[src/rtl/imem_fetch_sequencer.sv]
// Fetch-stage controller: owns the PC, fetches from combinational instruction memory
// into a 2-entry buffer and hands entries to decode; execute redirects flush and restart.
module imem_fetch_sequencer #(
  parameter logic [63:0] RESET_PC = 64'h0
) (
  input  logic        clk,
  input  logic        reset_n,
  input  logic        fetch_enable,
  output logic [63:0] Inst_Address,
  input  logic [31:0] Instruction,
  input  logic        redirect_valid,
  input  logic [63:0] redirect_pc,
  output logic        dec_valid,
  input  logic        dec_ready,
  output logic [31:0] dec_inst,
  output logic [63:0] dec_pc,
  output logic [15:0] redirect_count
);

  localparam int unsigned XLEN  = 64;
  localparam int unsigned ILEN  = 32;
  localparam int unsigned CNT_W = 2;
  localparam int unsigned RC_W  = 16;

  typedef enum logic [1:0] {
    IDLE  = 2'd0,
    RUN   = 2'd1,
    FLUSH = 2'd2
  } state_t;

  state_t              state;
  state_t              state_nxt;
  logic [XLEN-1:0]     pc;
  logic [ILEN-1:0]     buf_inst [2];
  logic [XLEN-1:0]     buf_pc   [2];
  logic                wr_ptr;
  logic                rd_ptr;
  logic [CNT_W-1:0]    count;
  logic                fetch_fire;
  logic                pop;
  logic                not_empty;

  assign not_empty    = (count != CNT_W'(0));
  assign fetch_fire   = (state == RUN) && (count < CNT_W'(2)) && !redirect_valid;
  // Redirect gates the handshake so no stale entry is accepted in the flush cycle.
  assign dec_valid    = not_empty && !redirect_valid;
  assign pop          = dec_valid && dec_ready;
  assign dec_inst     = not_empty ? buf_inst[rd_ptr] : ILEN'(0);
  assign dec_pc       = not_empty ? buf_pc[rd_ptr]   : XLEN'(0);
  assign Inst_Address = pc;

  always_ff @(posedge clk or negedge reset_n) begin
    if (!reset_n) state <= IDLE;
    else          state <= state_nxt;
  end

  always_comb begin
    state_nxt = state;
    if (redirect_valid) begin
      state_nxt = (state == IDLE) ? IDLE : FLUSH;
    end else begin
      case (state)
        IDLE, RUN, FLUSH: state_nxt = fetch_enable ? RUN : IDLE;
        default:          state_nxt = IDLE;
      endcase
    end
  end

  // PC, buffer pointers/occupancy and the saturating redirect counter.
  always_ff @(posedge clk or negedge reset_n) begin
    if (!reset_n) begin
      pc             <= RESET_PC;
      wr_ptr         <= 1'b0;
      rd_ptr         <= 1'b0;
      count          <= CNT_W'(0);
      redirect_count <= RC_W'(0);
    end else if (redirect_valid) begin
      pc      <= redirect_pc;
      wr_ptr  <= 1'b0;
      rd_ptr  <= 1'b0;
      count   <= CNT_W'(0);
      if (redirect_count != {RC_W{1'b1}}) redirect_count <= redirect_count + RC_W'(1);
    end else begin
      if (fetch_fire) begin
        pc     <= pc + XLEN'(4);
        wr_ptr <= ~wr_ptr;
      end
      if (pop) rd_ptr <= ~rd_ptr;
      count <= count + CNT_W'(fetch_fire) - CNT_W'(pop);
    end
  end

  // Payload storage needs no reset: an empty buffer presents zeros.
  always_ff @(posedge clk) begin
    if (fetch_fire) begin
      buf_inst[wr_ptr] <= Instruction;
      buf_pc[wr_ptr]   <= pc;
    end
  end

endmodule

[config.mk]
export PLATFORM = ihp-sg13g2
export DESIGN_NAME = imem_fetch_sequencer
export DESIGN_NICKNAME = d
export VERILOG_FILES = /design/src/rtl/imem_fetch_sequencer.sv
export SDC_FILE = /design/constraint.sdc
export NUM_CORES = 1
export LEC_CHECK = 0
export ABC_CLOCK_PERIOD_IN_PS = 2400
export BUFFER_PORTS_ARGS = -buffer_cell sg13g2_buf_2
export CAP_MARGIN = 20
export CORE_MARGIN = 20
export CORE_UTILIZATION = 60
export CTS_BUF_LIST = sg13g2_buf_2 sg13g2_buf_4 sg13g2_buf_8
export CTS_CLUSTER_SIZE = 6
export DETAILED_ROUTE_END_ITERATION = 8
export HOLD_SLACK_MARGIN = 0.08
export PLACE_DENSITY = 0.87
export REMOVE_ABC_BUFFERS = 1
export SLEW_MARGIN = 20
export SYNTH_ARGS = -nofsm -noshare
export SYNTH_HDL_FRONTEND = slang
export SYNTH_SLANG_ARGS = --single-unit
[constraint.sdc]
create_clock -name clk -period 2.4 [get_ports clk]
set_input_delay 0.48 -clock clk [delete_from_list [all_inputs] [get_ports clk]]
set_output_delay 0.48 -clock clk [all_outputs]
set_load 0.02 [all_outputs]
==> results of run 1 <==
## state kept, by name, summed over array words and instances (netlist names)
name	flops
rd_ptr	1
buf_inst	64
wr_ptr	1
buf_pc	128
redirect_count	16
count	2
Inst_Address	64
state	2
## how the worst max path moves through the flow
| stage | cells after the start | slack, ns | to | from |
|---|---|---|---|---|
| 2_1_floorplan | 2 | -3.21 | buf_inst[0][0]$_DFFE_PP_ | redirect_valid |
| 3_3_place_gp | 6 | 0.59 | dec_pc[54] | count[1]$_DFF_PN0_ |
| 3_5_place_dp | 6 | 0.54 | dec_pc[55] | count[1]$_DFF_PN0_ |
| 4_1_cts | 6 | 0.22 | dec_pc[55] | count[1]$_DFF_PN0_ |
| 5_1_grt | 6 | 0.1 | dec_pc[55] | count[1]$_DFF_PN0_ |
| 6_report | 6 | 0.28 | dec_pc[33] | count[1]$_DFF_PN0_ |
## per-stage QoR
step / power [mW] / setup TNS [ns] / hold slack (ns) / util [%] / instances
floorplan: 9.71 / -656.03 / 0.272 / - / 1365
global placement: 10.4 / 0 / 0.280 / 70.7 / 1793
detailed placement: 10.5 / 0 / 0.281 / 70.7 / 1793
CTS: 13.4 / 0 / 0.288 / 74.0 / 1851
global route: 13.9 / 0 / 0.293 / 74.0 / 1851
finish: 13.4 / 0 / 0.288 / 74.0 / 1851
## per-layer routing
metal / vias up / part of all wire (%) / routed length, um
Metal1: 5597 / - / -
Metal2: 4999 / 55 / 28900
Metal3: 252 / 43 / 22800
Metal4: 6 / 2.2 / 1140
Metal5: - / 0.044 / 23
## final cells by class
class	instances	area [um2]	share of cell area, %
clock buffer	57	1340	4.45
tie	192	1390	4.62
multi-input combinational	879	10000	33.3
sequential	278	13600	45.1
inverter	16	87.1	0.289
timing repair buffer	428	3690	12.2
clock inverter	1	10.9	0.0361
## cells in the final DEF, fill, tap and decap left out, drive strengths merged
cell / Yosys / layout
buf: 123 / 485
dfrbpq: 278 / 278
mux2: 197 / 197
tiehi: 1 / 192
nand2: 168 / 168
nand2b: 102 / 102
a21oi: 99 / 99
o21ai: 61 / 61
nand3: 44 / 44
xor2: 31 / 31
xnor2: 29 / 29
nand4: 28 / 28
nor2: 18 / 18
inv: 16 / 17
nor2b: 17 / 17
nor4: 17 / 17
nor3: 16 / 16
and4: 13 / 13
a22oi: 10 / 10
or4: 9 / 9
and2: 8 / 8
and3: 7 / 7
a21o: 3 / 3
or3: 1 / 1
or2: 1 / 1
## cells by family after synthesis
logic type             Yosys count
other                            1
flip-flops                     278
multiplexers                   197
AO/OA/AOI/OAI                  173
AND/OR/NAND/NOR                449
buffers and inverters          139
XOR/XNOR                        60
## power groups by stage
stage               Combinational (mW)  Clock, mW  Sequential (mW)
floorplan                         1.43          0             8.28
global placement                  2.09          0             8.27
detailed placement                2.16          0             8.32
CTS                               2.19       2.98             8.28
global route                      2.38       3.14             8.37
finish                            2.18       2.97             8.28
## worst max-delay path, cell delays in order, from the launching register on
cell	delay, ns
dfrbpq_1	0.22
nor2_1	0.41
buf_8	0.20
buf_4	0.12
buf_1	0.20
a21oi_1	0.08
buf_2	0.12
==> results.tsv, run 1 <==
metric	value	unit
share of layout cells above drive strength 1	19.1	%
Placer Congestion	0.575	
synth warn	1	
pwr dens	445	nW/um2
# setup viols final	0	
LEAKAGE	871	nW
Tcrit/Tclk final	88.4	%
Syn Inst Count	1297	
Worst Tran Pin Value	0.504	ns
initial antenna violation count	0	
Synth area leader	dfrbpq_1	
Reg clk slew, reported paths	0.03	ns
Clock Sinks	278	
total I/O pin count	278	
vias per inst	5.86	
HP Start	redirect_count[7]$_DFFE_PN0P_	
sequential cell area fraction in the yosys report	54.6	%
Worst slew margin	79.9	%
max-fanout violation count	0	
Final WS setup	0.279	ns
vias	10900	
worst path arrival time	1.64	ns
Net Sw Power	2.83	mW
Row Count	53	
CTS tree	done	
Gate power share	16.2	%
synthesis-stage register bit count	278	
power share of the clock group	22.1	%
Clock H-tree levels	3	
XOR/XNOR Fraction of Synth Area	3.49	%
Avg WL per Cell	28.5	um
Critical Path End Type	output pin	
internal reg-to-reg setup slack	0.54	ns
synth unique cells	31	
Layout fillers	1705	
Max Clock Skew	0.00962	ns
post-synthesis cell area	24900	um2
Die Footprint	59500	um2
fin crit period	2.12	ns
nets	1952	
RSZ-0062 raised after global routing	no	
WHS Path Cells	1	
post-CTS sizing	0	
die height	244	um
Metal4 GRT Util	0.0371	%
antenna cells	0	
status	finished, final reports clean	
Iteration-0 DRC Markers	627	
routed wire length	52.8	mm
switching power share of the total	21.1	%
critical path type	flip-flop to output pin	
Root Driver	buf_8	
share of the synthesized area in the top cell type	54.6	%
Max Clk Rate	0.471	GHz
DRC violations left	0	
core area	40800	um2
grt Metal2 use	29.5	%
Metal3 Use GR	17.8	%
complex-gate fraction of the synthesized area	6.41	%
simple-gate area share of the yosys netlist	16.0	%
synth top area cells	dfrbpq_1, mux2_1, nand2_1	
CTS Buf Count	56	
initial core utilization	61.2	%
Slew Viols, Final	0	
vias in the first global route	11100	
post-route cell area	30200	um2
Clock Latency Late Sink	0.29	ns
hold crit path type	flip-flop to flip-flop	
Fin. Hold Viols	0	
reg2reg end	buf_inst[1][23]$_DFFE_PP_	
hold endpoint	redirect_count[7]$_DFFE_PN0P_	
GRT Resource Usage Total	11.5	%
# Max-Cap Violations	0	
grt peak-use layer	Metal2	
post-synthesis mux area share	14.3	%
sequential power share	61.7	%
Int Power	10.6	mW
Clock Path Buffers	3	
Post-synth top flop	dfrbpq_1	
well tap count	0	
global-route wire length before repair	79.3	mm
syn_area_per_cell	19.2	um2
count leader, synth	dfrbpq_1	
worst vdd ir	12000	uV
first drt pass iteration count	5	
Reg2Reg Depth	7	
largest family of logic cells by synthesized area	simple AND/OR/NAND/NOR gates	
Layout area overhead	21.0	%
pre-CTS WS	0.541	ns
post-route ant nets	0	
largest net degree at the start of global routing	9	
Post-synth top cells	dfrbpq_1, mux2_1, nand2_1	
grt total ovfl	0	
Max Fanout on Critical Path	8	
Post-CTS Setup Bufs	0	
# hold bufs at CTS	0	
hpwl dp	41.4	mm
worst path required time	1.92	ns
Worst Setup Start Kind	flip-flop	
chip width	244	um
reg2reg start	state[0]$_DFF_PN0_	
dpl cell area	28800	um2
input/output buffers	277	
(Power assumes the default switching activity.)
==> run 2, diff against run 1 <==
--- a/config.mk
+++ b/config.mk
@@ -5,6 +5,7 @@
 export SDC_FILE = /design/constraint.sdc
 export NUM_CORES = 1
 export LEC_CHECK = 0
+export ABC_AREA = 1
 export ABC_CLOCK_PERIOD_IN_PS = 2400
 export BUFFER_PORTS_ARGS = -buffer_cell sg13g2_buf_2
 export CAP_MARGIN = 20
@@ -14,7 +15,7 @@
 export CTS_CLUSTER_SIZE = 6
 export DETAILED_ROUTE_END_ITERATION = 8
 export HOLD_SLACK_MARGIN = 0.08
-export PLACE_DENSITY = 0.87
+export PLACE_DENSITY = 0.88
 export REMOVE_ABC_BUFFERS = 1
 export SLEW_MARGIN = 20
 export SYNTH_ARGS = -nofsm -noshare
==> results.tsv, run 2 <==
metric	value	unit
Int Power	9.91	mW
Max Clk Rate	0.376	GHz
synth unique cells	26	
Critical Path End Type	flip-flop	
Reg clk slew, reported paths	0.03	ns
share of the synthesized area in the top cell type	56.5	%
Clock Path Buffers	3	
LEAKAGE	757	nW
CTS Buf Count	56	
Iteration-0 DRC Markers	885	
count leader, synth	nand2_1	
routed wire length	57.9	mm
Tcrit/Tclk final	111	%
Biggest register	buf_pc	
# setup viols final	22	
Avg WL per Cell	26.1	um
core area	39300	um2
vias per inst	5.87	
total I/O pin count	278	
vias in the first global route	12800	
synthesis-stage register bit count	278	
well tap count	0	
Gate power share	12.8	%
Final WS setup	-0.256	ns
commonest cells after routing, fill and taps aside	nand2_1, buf_2, dfrbpq_1	
Die Footprint	57800	um2
Synth area leader	dfrbpq_1	
failing checks	setup timing	
Post-synth top flop	dfrbpq_1	
largest net degree at the start of global routing	9	
Max Fanout on Critical Path	2	
input/output buffers	277	
Row Count	52	
Clock Latency Late Sink	0.29	ns
final core utilization	77.3	%
worst path arrival time	2.79	ns
DRC violations left	0	
switching power share of the total	20.8	%
max-fanout violation count	0	
die height	240	um
Fin. Hold Viols	0	
worst path required time	2.53	ns
critical path type	flip-flop to flip-flop	
Worst slew margin	78.1	%
internal reg-to-reg setup slack	-0.26	ns
Placer Congestion	0.589	
Worst Setup Start Kind	flip-flop	
Clock H-tree levels	3	
# Max-Cap Violations	0	
Syn Inst Count	1565	
Clock Sinks	278	
synth warn	1	
share of layout cells above drive strength 1	17.9	%
routed wl Metal4	3.61	mm
Worst Tran Pin Value	0.549	ns
chip width	240	um
nets	2314	
GRT Resource Usage Total	12.7	%
synth top area cells	dfrbpq_1, nand2_1, o21ai_1	
Slew Viols, Final	0	
vias	13000	
initial antenna violation count	0	
sequential cell area fraction in the yosys report	56.5	%
routed wl Metal3	24.6	mm
grt total ovfl	0	
post-synthesis cell area	24100	um2
power share of the clock group	23.6	%
global-route wire length before repair	87.4	mm
worst vdd ir	16700	uV
post-route ant nets	0	
Net Sw Power	2.60	mW
commonest non-fill, non-tap cell in the layout	nand2_1	
wl on Metal2	29.6	mm
# hold bufs at CTS	0	
first drt pass iteration count	5	
Post-synth top cells	nand2_1, dfrbpq_1, o21ai_1	
hpwl dp	45.3	mm
max reg flops	128	
syn_area_per_cell	15.4	um2
sequential power share	63.7	%
Root Driver	buf_8	
Layout area overhead	26.3	%
status	complete, but fails checks	
Power Total	12.5	mW
RSZ-0062 raised after global routing	yes	
antenna cells	0	
hold crit path type	flip-flop to flip-flop	
Max Clock Skew	0.00628	ns
pwr dens	411	nW/um2
CTS tree	done	
initial core utilization	61.2	%
fin crit period	2.66	ns
run 2: what timing repair did:
action,in CTS,in global routing
endpoints found under the hold margin,0,0
setup buffers,26,16
pin swaps,16,25
endpoints found under the setup margin,24,48
resized for setup,21,20
run 2: per-layer routing:
layer   GRT usage, %  up-vias  part of all wire, %
Metal2          32.3     5966                   51
Metal5             0        -                0.041
Metal3          19.1      549                   42
Metal1             -     6462                    -
Metal4         0.843        7                  6.2
run 2: stage by stage:
| stage | hold WS [ns] | worst slack (ns) | instances | setup TNS, ns | instance area (um2) |
|---|---|---|---|---|---|
| 2_1_floorplan | 0.246 | -2.55 | 1657 | -592.02 | 24800 |
| 3_3_place_gp | 0.259 | -0.134 | 2129 | -1.03 | 28700 |
| 3_5_place_dp | 0.266 | -0.268 | 2129 | -3.69 | 28700 |
| 4_1_cts | 0.273 | -0.230 | 2212 | -3.15 | 30300 |
| 5_1_grt | 0.287 | -0.466 | 2213 | -8.09 | 30400 |
| 6_report | 0.277 | -0.256 | 2213 | -3.24 | 30400 |
run 2: final timing paths:
check / from / endpoint / cells after the start
worst max-delay path: Inst_Address[2]$_DFFE_PN0P_ / Inst_Address[55]$_DFFE_PN0P_ / 19
worst min-delay path: state[0]$_DFF_PN0_ / state[0]$_DFF_PN0_ / 1
worst max register to register: Inst_Address[2]$_DFFE_PN0P_ / Inst_Address[55]$_DFFE_PN0P_ / 19
worst min register to register: state[0]$_DFF_PN0_ / state[0]$_DFF_PN0_ / 1
max in group asynchronous: reset_n / Inst_Address[17]$_DFFE_PN0P_ / 4
min in group asynchronous: reset_n / Inst_Address[28]$_DFFE_PN0P_ / 1
run 2: cells by family after synthesis:
kind of cell | share of synthesized area [%]
AO/OA/AOI/OAI | 16.7
AND/OR/NAND/NOR | 18.5
XOR/XNOR | 2.23
other | 0.0301
buffers and inverters | 6.01
flip-flops | 56.5
run 2: power groups by stage:
stage | clock network, mW | registers, mW | logic, mW
5_1_grt | 3.12 | 8.03 | 1.78
4_1_cts | 2.96 | 7.96 | 1.58
6_report | 2.95 | 7.97 | 1.60
3_5_place_dp | 0 | 8.00 | 1.56
2_1_floorplan | 0 | 8.01 | 0.882
3_3_place_gp | 0 | 7.96 | 1.48
run 2: area by class of cell:
type,count,area (um2)
clock buffer,57,1340
fill,1661,8930
multi-input combinational,1054,9090
clock inverter,1,10.9
timing repair buffer,498,4210
inverter,133,742
tie,192,1390
sequential,278,13600
run 2: worst max-delay path, stage by stage (launching register included):
cell and delay, ns:
dfrbpq_2 0.19, nand2_2 0.07, nor3_2 0.14, nand4_1 0.18, nor3_2 0.14, nand4_1 0.14, buf_2 0.12, nor3_2 0.09
nand4_1 0.18, nor3_2 0.16, nand3_1 0.15, nor3_2 0.14, buf_2 0.12, nand2_2 0.06, nor2_2 0.09, nand2_2 0.09
nor2_2 0.11, buf_2 0.11, xnor2_1 0.09, o21ai_1 0.15
==> run 3, diff against run 2 <==
--- a/config.mk
+++ b/config.mk
@@ -6,16 +6,16 @@
 export NUM_CORES = 1
 export LEC_CHECK = 0
 export ABC_AREA = 1
-export ABC_CLOCK_PERIOD_IN_PS = 2400
+export ABC_CLOCK_PERIOD_IN_PS = 2600
 export BUFFER_PORTS_ARGS = -buffer_cell sg13g2_buf_2
 export CAP_MARGIN = 20
 export CORE_MARGIN = 20
-export CORE_UTILIZATION = 60
+export CORE_UTILIZATION = 57
 export CTS_BUF_LIST = sg13g2_buf_2 sg13g2_buf_4 sg13g2_buf_8
 export CTS_CLUSTER_SIZE = 6
 export DETAILED_ROUTE_END_ITERATION = 8
 export HOLD_SLACK_MARGIN = 0.08
-export PLACE_DENSITY = 0.88
+export PLACE_DENSITY = 0.84
 export REMOVE_ABC_BUFFERS = 1
 export SLEW_MARGIN = 20
 export SYNTH_ARGS = -nofsm -noshare
==> constraint.sdc (replaced) <==
create_clock -name clk -period 2.6 [get_ports clk]
set_input_delay 0.52 -clock clk [delete_from_list [all_inputs] [get_ports clk]]
set_output_delay 0.52 -clock clk [all_outputs]
set_load 0.02 [all_outputs]
==> results.tsv, run 3 (same netlist as run 2, synthesis figures left out) <==
metric	value	unit
status	finished, final reports clean	
LEAKAGE	849	nW
hold crit path type	flip-flop to flip-flop	
die height	246	um
Critical Path End Type	flip-flop	
routed wire length	56.8	mm
Max Fanout on Critical Path	3	
worst vdd ir	9490	uV
commonest cells after routing, fill and taps aside	nand2_1, buf_2, dfrbpq_1	
post-route ant nets	0	
grt total ovfl	0	
well tap count	0	
DRC violations left	0	
vias	12700	
commonest non-fill, non-tap cell in the layout	nand2_1	
RSZ-0062 raised after global routing	yes	
Power Total	11.6	mW
Root Driver	buf_8	
area of the multi-input gates	9070	um2
Layout area overhead	25.6	%
# hold bufs at CTS	0	
first drt pass iteration count	5	
GRT Resource Usage Total	12.1	%
Max Clock Skew	0.00668	ns
max-fanout violation count	0	
total I/O pin count	278	
Avg WL per Cell	25.8	um
max reg flops	128	
initial core utilization	58.7	%
Tcrit/Tclk final	93.5	%
Worst Setup Start Kind	flip-flop	
Clock Path Buffers	3	
# Max-Cap Violations	0	
sequential cell area	13600	um2
Reg clk slew, reported paths	0.03	ns
worst path arrival time	2.60	ns
Slew Viols, Final	0	
setup_tns	0	ns
initial antenna violation count	0	
Biggest register	buf_pc	
# setup viols final	0	
input/output buffers	277	
Clock Latency Late Sink	0.29	ns
vias per inst	5.77	
largest net degree at the start of global routing	9	
vias in the first global route	12600	
Worst Tran Pin Value	0.353	ns
Row Count	53	
chip width	246	um
core area	41100	um2
CTS tree	done	
Clock H-tree levels	3	
Placer Congestion	0.583	
Die Footprint	60300	um2
worst path required time	2.77	ns
routed wl Metal4	2.66	mm
Worst slew margin	85.9	%
hpwl dp	44.3	mm
pwr dens	382	nW/um2
Layout fillers	1906	
CTS Buf Count	56	
critical path type	flip-flop to flip-flop	
fin crit period	2.43	ns
antenna cells	0	
wl on Metal2	29.2	mm
global-route wire length before repair	86.8	mm
Max Clk Rate	0.412	GHz
routed wl Metal3	24.9	mm
Clock Sinks	278	
nets	2301	
Iteration-0 DRC Markers	772	
share of layout cells above drive strength 1	17.5	%
Fin. Hold Viols	0	
-- run 3: power breakdown --
part | switching (mW) | internal [mW]
sequential | 0.371 | 6.98
clock | 1.14 | 1.61
combinational | 0.898 | 0.553
total | 2.41 | 9.15
-- run 3: what timing repair did --
item / CTS / global route
resized for setup: 11 / 14
pin swaps: 13 / 18
setup endpoints to repair: 19 / 27
endpoints found under the hold margin: 0 / 0
setup buffers: 21 / 16
cloned: 0 / 0
-- run 3: critical path, stage by stage, from the launching register on --
cell      delay [ns]
dfrbpq_2        0.20
inv_4           0.04
nor3_2          0.09
nand4_1         0.16
nor3_2          0.13
nand4_1         0.11
buf_2           0.11
nor3_2          0.08
nand4_1         0.10
buf_2           0.12
nor3_2          0.10
buf_1           0.10
buf_2           0.08
inv_2           0.04
nor2_2          0.07
nand3_1         0.11
nor2_2          0.11
inv_2           0.06
nor4_2          0.17
nand2_2         0.11
o21ai_1         0.11
nand3_1         0.09
nand2_1         0.04
-- run 3: final cells by class --
cell class,instances,share of cell area (%)
tie,192,4.61
clock buffer,57,4.44
inverter,133,2.45
timing repair buffer,485,13.5
multi-input combinational,1054,30.0
clock inverter,1,0.0360
sequential,278,45.0
-- run 3: path summary, 6_finish.rpt --
path | startpoint | endpoint | slack [ns] | depth (start not counted)
worst min register to register | state[0]$_DFF_PN0_ | state[0]$_DFF_PN0_ | 0.27 | 1
worst min-delay path | state[0]$_DFF_PN0_ | state[0]$_DFF_PN0_ | 0.27 | 1
max in group asynchronous | reset_n | redirect_count[9]$_DFFE_PN0P_ | 1.38 | 4
min in group asynchronous | reset_n | Inst_Address[59]$_DFFE_PN0P_ | 0.50 | 1
worst max-delay path | Inst_Address[5]$_DFFE_PN0P_ | Inst_Address[48]$_DFFE_PN0P_ | 0.17 | 22
worst max register to register | Inst_Address[5]$_DFFE_PN0P_ | Inst_Address[48]$_DFFE_PN0P_ | 0.17 | 22
-- run 3: per-stage QoR --
step / setup WS (ns) / util (%) / hold slack (ns) / area (um2) / instances
global route: -0.0788 / 73.7 / 0.295 / 30300 / 2200
global placement: -0.0972 / 69.5 / 0.256 / 28600 / 2106
floorplan: -2.39 / - / 0.246 / 24800 / 1657
finish: 0.170 / 73.7 / 0.274 / 30300 / 2200
CTS: -0.0566 / 73.3 / 0.273 / 30100 / 2184
detailed placement: -0.199 / 69.5 / 0.266 / 28600 / 2106
-- run 3: per-layer routing --
metal	GRT usage [%]	up-vias	part of all wire, %
Metal1	-	6444	-
Metal2	30.3	5837	51
Metal3	18.9	399	44
Metal4	0.475	4	4.7
Metal5	0	-	0.051
